## config.mk

```make
export PLATFORM = asap7
export DESIGN_NAME = pipe_slice
export DESIGN_NICKNAME = d
export VERILOG_FILES = /design/src/rtl/pipe_slice.sv
export SDC_FILE = /design/constraint.sdc
export NUM_CORES = 1
export LEC_CHECK = 0
export BUFFER_PORTS_ARGS = -buffer_cell BUFx4_ASAP7_75t_R
export CAP_MARGIN = 10
export CORE_ASPECT_RATIO = 0.9
export CORE_MARGIN = 0.75
export CORE_UTILIZATION = 35
export CORNER = TC
export CTS_BUF_LIST = BUFx4_ASAP7_75t_R
export DETAILED_ROUTE_END_ITERATION = 8
export MAX_ROUTING_LAYER = M5
export PLACE_DENSITY = 0.54
export SYNTH_ARGS = -nofsm -noshare
export SYNTH_HDL_FRONTEND = slang
export SYNTH_SLANG_ARGS = --single-unit
```

## constraint.sdc

```tcl
# times in ps, capacitances in fF
create_clock -name clk -period 680 [get_ports clk]
set_input_delay 102 -clock clk [delete_from_list [all_inputs] [get_ports clk]]
set_output_delay 102 -clock clk [all_outputs]
set_load 0.5 [all_outputs]
```

## src/rtl/pipe_slice.sv

```systemverilog
// pipe_slice: cascaded valid/ready register slices (pass-through, forward-registered or full skid)
module pipe_slice #(
    parameter int WIDTH = 32,
    parameter int DEPTH = 1,
    parameter int MODE  = 2,
    parameter int CW    = $clog2(2*DEPTH+1)
) (
    input  logic             clk,
    input  logic             rst_n,
    input  logic [WIDTH-1:0] data_in,
    input  logic             valid_up_in,
    input  logic             ready_down_in,
    output logic [WIDTH-1:0] data_out,
    output logic             valid_down_out,
    output logic             ready_up_out,
    output logic [CW-1:0]    occupancy
);
    // bit 0 is the stage's upstream ready, bit 1 its downstream valid
    typedef enum logic [1:0] {EMPTY = 2'b01, BUSY = 2'b11, FULL = 2'b10} state_t;

    if (WIDTH < 1 || DEPTH < 1 || MODE < 0 || MODE > 2) begin : g_bad
        $error("pipe_slice: illegal parameters WIDTH=%0d DEPTH=%0d MODE=%0d", WIDTH, DEPTH, MODE);
    end

    if (MODE == 0) begin : g_wire
        assign data_out       = data_in;
        assign valid_down_out = valid_up_in;
        assign ready_up_out   = ready_down_in;
        assign occupancy      = '0;
    end else begin : g_pipe
        logic [WIDTH-1:0] d [DEPTH+1];
        logic             v [DEPTH+1];
        logic             r [DEPTH+1];
        logic [1:0]       beats [DEPTH];
        logic [CW-1:0]    occ;
        assign d[0]           = data_in;
        assign v[0]           = valid_up_in;
        assign r[DEPTH]       = ready_down_in;
        assign data_out       = d[DEPTH];
        assign valid_down_out = v[DEPTH];
        assign ready_up_out   = r[0];
        for (genvar i = 0; i < DEPTH; i++) begin : g_stage
            if (MODE == 1) begin : g_fwd
                logic             val;
                logic [WIDTH-1:0] dat;
                assign r[i]     = r[i+1] | ~val;
                assign v[i+1]   = val;
                assign d[i+1]   = dat;
                assign beats[i] = {1'b0, val};
                // whenever the stage can move, it takes whatever upstream offers (or empties)
                always_ff @(posedge clk or negedge rst_n) begin
                    if (!rst_n) begin
                        val <= 1'b0;
                        dat <= '0;
                    end else begin
                        if (v[i] && r[i]) dat <= d[i];
                        if (r[i]) val <= v[i];
                    end
                end
            end else begin : g_skid
                state_t           state, nxt;
                logic [WIDTH-1:0] main_reg, skid_reg;
                logic             up, dn, ld_main, ld_skid, pop;
                assign up       = v[i] & state[0];
                assign dn       = state[1] & r[i+1];
                assign pop      = (state == FULL) & dn;
                assign r[i]     = state[0];
                assign v[i+1]   = state[1];
                assign d[i+1]   = main_reg;
                assign beats[i] = {~state[0], &state};
                // state register; ready and valid are its bits, so ready never sees ready_down_in
                always_ff @(posedge clk or negedge rst_n) begin
                    if (!rst_n) state <= EMPTY;
                    else state <= nxt;
                end
                // next state and register load strobes
                always_comb begin
                    nxt     = state;
                    ld_main = 1'b0;
                    ld_skid = 1'b0;
                    case (state)
                        EMPTY: if (up) begin
                            nxt     = BUSY;
                            ld_main = 1'b1;
                        end
                        BUSY: if (up && dn) ld_main = 1'b1;
                        else if (up) begin
                            nxt     = FULL;
                            ld_skid = 1'b1;
                        end else if (dn) nxt = EMPTY;
                        FULL: if (dn) nxt = BUSY;
                        default: nxt = EMPTY;
                    endcase
                end
                // main feeds downstream; skid catches the one beat accepted after a stall
                always_ff @(posedge clk or negedge rst_n) begin
                    if (!rst_n) begin
                        main_reg <= '0;
                        skid_reg <= '0;
                    end else begin
                        if (ld_main) main_reg <= d[i];
                        else if (pop) main_reg <= skid_reg;
                        if (ld_skid) skid_reg <= d[i];
                    end
                end
            end
        end
        // total beats held across all stages
        always_comb begin
            occ = '0;
            for (int k = 0; k < DEPTH; k++) occ = occ + CW'(beats[k]);
        end
        assign occupancy = occ;
    end
endmodule
```

[Yosys cells after proc, flatten, opt, wreduce, memory -nomap -nowiden]
Index checks and enable logic that the tools add are counted.
Storage, ports and cells
  register bits: 66
  input bits: 36
  output and inout port bits: 36
  logic and storage cells: 31
Operators by class
  equal/unequal tests: 7
  multiplexer cells: 13
  bitwise logic cells: 4
  reduce and logical (&&, ||, !) cells: 4
Operators with widths (number)
  $mux W32: 2
  $mux W2: 5
  $ne A2 B2 Y1 const B: 3
  $pmux W2 S3: 1
  $eq A2 B2 Y1 const B: 2
  $mux W1: 4
  $reduce_and A4 Y1: 1
  $and A1 B1 Y1: 3
  $ne A3 B3 Y1 const B: 1
  $eq A2 B1 Y1 const B: 1
  $pmux W1 S2: 1
  $reduce_and A2 Y1: 1
  $reduce_bool A2 Y1: 1
  $logic_and A1 B1 Y1: 1
  $not A1 Y1: 1

[Logic depth before layout (Yosys ltp)]
  word-level depth: 5
  depth in mapped cells: 5
  mapped depth without buffers: 3

[Least setup slack after synthesis]
OpenSTA, ideal clock, no wires.
  path type: reg-to-output
  start point: reg g_pipe.g_stage[0].g_skid.state[0]
  end point: out ready_up_out
  arrival: 156.2 ps
  required time: 578.0 ps
  setup slack: 421.8 ps
  stages on the path, launching flop included: 4
  buffers on the path: 2
  cell sequence: DFFASRHQNx1 BUFx12f INVx2 BUFx4f
RTL lines
  start: declaration: line 61  | state_t state, nxt;
  start signal: assignment: line 74  | else state <= nxt;
  end: declaration: line 15  | output logic ready_up_out,
No word-level cell between the ends.

[Worst setup path after layout]
  start point: reg g_pipe.g_stage[0].g_skid.state[0]
  end point: out ready_up_out
No word-level cell between the ends.

==> impl_results.md <==
* Status: complete, no violations
* Async SR Flop Fraction at 1.00
* Vias in the first global route at 3,962
* Period utilization at 0.677
* Total track usage at 0.0973
* Pwr dens at about 5200 mW/mm^2
* Clock tree buffer depth at 2
* Die height at approximately 14 um
* First-pass detailed-route iteration total at 4
* Top_reg_cell synth: DFFASRHQNx1
* Top Ports at 72
* Root buffer cell: BUFx4
* Clock Sinks at 66
* Share of cells above drive strength 1 at 0.397
* Routed via count at 4,090
* DRC Markers at 0
* Routed len/inst at 2.30 um
* Worst EP arrival at approximately 360 ps
* Peak VDD IR at between 1 and 1.5 mV
* LEAKAGE at 44.3 nW
* Max Fclk at approximately 2200 MHz
* Final design utilization at 0.411
* Area fraction of the dominant cell type after synthesis at 0.387
* Hold crit path type: in2async
* CORE AREA at 182 um^2
* CTS Hold Bufs at 0
* DP HPWL at slightly above 800 um
* Mapped Cells at 379
* Final ANT Viol Nets at 0
* Cell area after synthesis at approximately 65 um^2
* Die Wd at 15.8 um
* Syn-to-layout area delta at 15.3%
* Rel. slew slack at 0.182
* # setup viols final at 0
* Worst-margin pin slew at 262 ps
* Max FO, Critical Path at 34
* Register-to-Register Path Depth at 4
* Vias per inst at 7.02
* Yosys reg bits at 66
* Hold slack at 65.9 ps
* Clock skew at 3.10 ps
* Num rows at 47
* CTS tree: done
* Unique masters post-synth at 20
* Flop-to-flop setup slack at 273 ps
* Clock transition at path regs at 21 ps
* Largest net degree at the start of global routing at 67
* First-pass GRT wire length at 2110 um
* Max-capacitance violation count at 0
* CP Launch Type: flop
* Post-Route WL at roughly 1300 um
* Slew Limit Fails at 0
* I/O Buffers at between 70 and 80
* Post-synth top area cell: DFFASRHQNx1
* Iter 0 DRT Violations at 70
* Number of buffers created by CTS at 9
* Top post-synthesis cells by count: DFFASRHQNx1, INVx1, AO31x2, AO21x1
* Sequential fraction of the synthesis area at 0.387
* Yosys warns at 1
* # resized after CTS at 0
* Die area at 228 um^2
* Final hold viol count at 0
* Worst path required time at 578 ps
* # diodes at 0
* H-tree lvl count at 3
* Clock Latency Late Sink at 61 ps
* CP Capture Type: output port
* Initial Util at 0.356
* Nets at between 500 and 600
* RSZ-0062 raised after global routing: no
* TNS Setup at 0 ps
* GPL Wtd Cong at 0.562
* Fin crit period at around 460 ps
* Average cell area after synthesis at 0.171 um^2
* Congestion Overflow GR at 0
* Post-CTS Setup Inserts at 0
* Largest cells by area after synthesis: DFFASRHQNx1, AO31x2, OA31x2
* Critical path class: reg2out
per-layer routing:
metal / routed length, um / global-route usage / vias to the layer above
M1: - / - / 1501
M2: 560 / 0.166 / 2362
M3: 650 / 0.151 / 181
M4: 92 / 0.0268 / 46
M5: 36 / 0.0207 / 0
M6: 0 / - / 0
M7: 0 / - / -
area by class of cell:
class / instances / area [um^2]
Sequential cell: 66 / 25.0
Clock inverter: 2 / 0.117
Fill cell: 874 / 107
Multi-Input combinational cell: 202 / 32.1
Tie cell: 66 / 2.89
Clock buffer: 11 / 1.12
Timing Repair Buffer: 74 / 7.57
Tap cell: 94 / 2.74
Inverter: 68 / 3.00
report_power, final:
| part | switching [mW] | internal, mW |
|---|---|---|
| combinational | 0.0788 | 0.0938 |
| sequential | 0.00970 | 0.140 |
| clock | 0.0379 | 0.0297 |
critical path: stages, from the launching register on:
cell         delay, ps
DFFASRHQNx1        106
INVx2              120
BUFx4               62
stage by stage:
step / cell area (um^2) / power, mW / worst slack [ps] / cells
after floorplan: 67.6 / 0.283 / 422 / 444
after global placement: 73.4 / 0.325 / 277 / 570
after detailed placement: 73.4 / 0.326 / 275 / 570
after CTS: 74.6 / 0.393 / 213 / 583
after global routing: 74.6 / 0.406 / 200 / 583
final: 74.6 / 0.390 / 220 / 583
cells by family after synthesis:
kind of cell / Yosys count / share of synthesized area
compound gates: 130 / 0.385
buf+inv: 110 / 0.116
simple gates: 72 / 0.112
flops: 66 / 0.387
other cells: 1 / 0.000676
path summary, 6_finish.rpt:
| path | start | endpoint |
|---|---|---|
| worst max-delay path | g_pipe.g_stage[0].g_skid.state[0] | ready_up_out |
| worst min-delay path | rst_n | data_out[7] |
| worst max register to register | g_pipe.g_stage[0].g_skid.state[0] | data_out[17] |
| worst min register to register | g_pipe.g_stage[0].g_skid.skid_reg[21] | g_pipe.g_stage[0].g_skid.skid_reg[21] |
| max in group asynchronous | rst_n | g_pipe.g_stage[0].g_skid.state[0] |
| min in group clk | g_pipe.g_stage[0].g_skid.skid_reg[21] | g_pipe.g_stage[0].g_skid.skid_reg[21] |
layout by cell type, fill, tap and decap left out, drive strengths merged:
| cell | Yosys | final |
|---|---|---|
| OR2 | 2 | 2 |
| DFFASRHQN | 66 | 66 |
| AND2 | 1 | 1 |
| AND4 | 32 | 32 |
| AO31 | 64 | 64 |
| OA31 | 32 | 32 |
| INV | 68 | 70 |
| OR3 | 32 | 32 |
| TIEHI | 1 | 66 |
| OR4 | 1 | 1 |
| NOR2 | 3 | 3 |
| NOR3 | 1 | 1 |
| OA21 | 1 | 1 |
| BUF | 42 | 85 |
| AO21 | 33 | 33 |
Power figures use the tool's default switching activity.
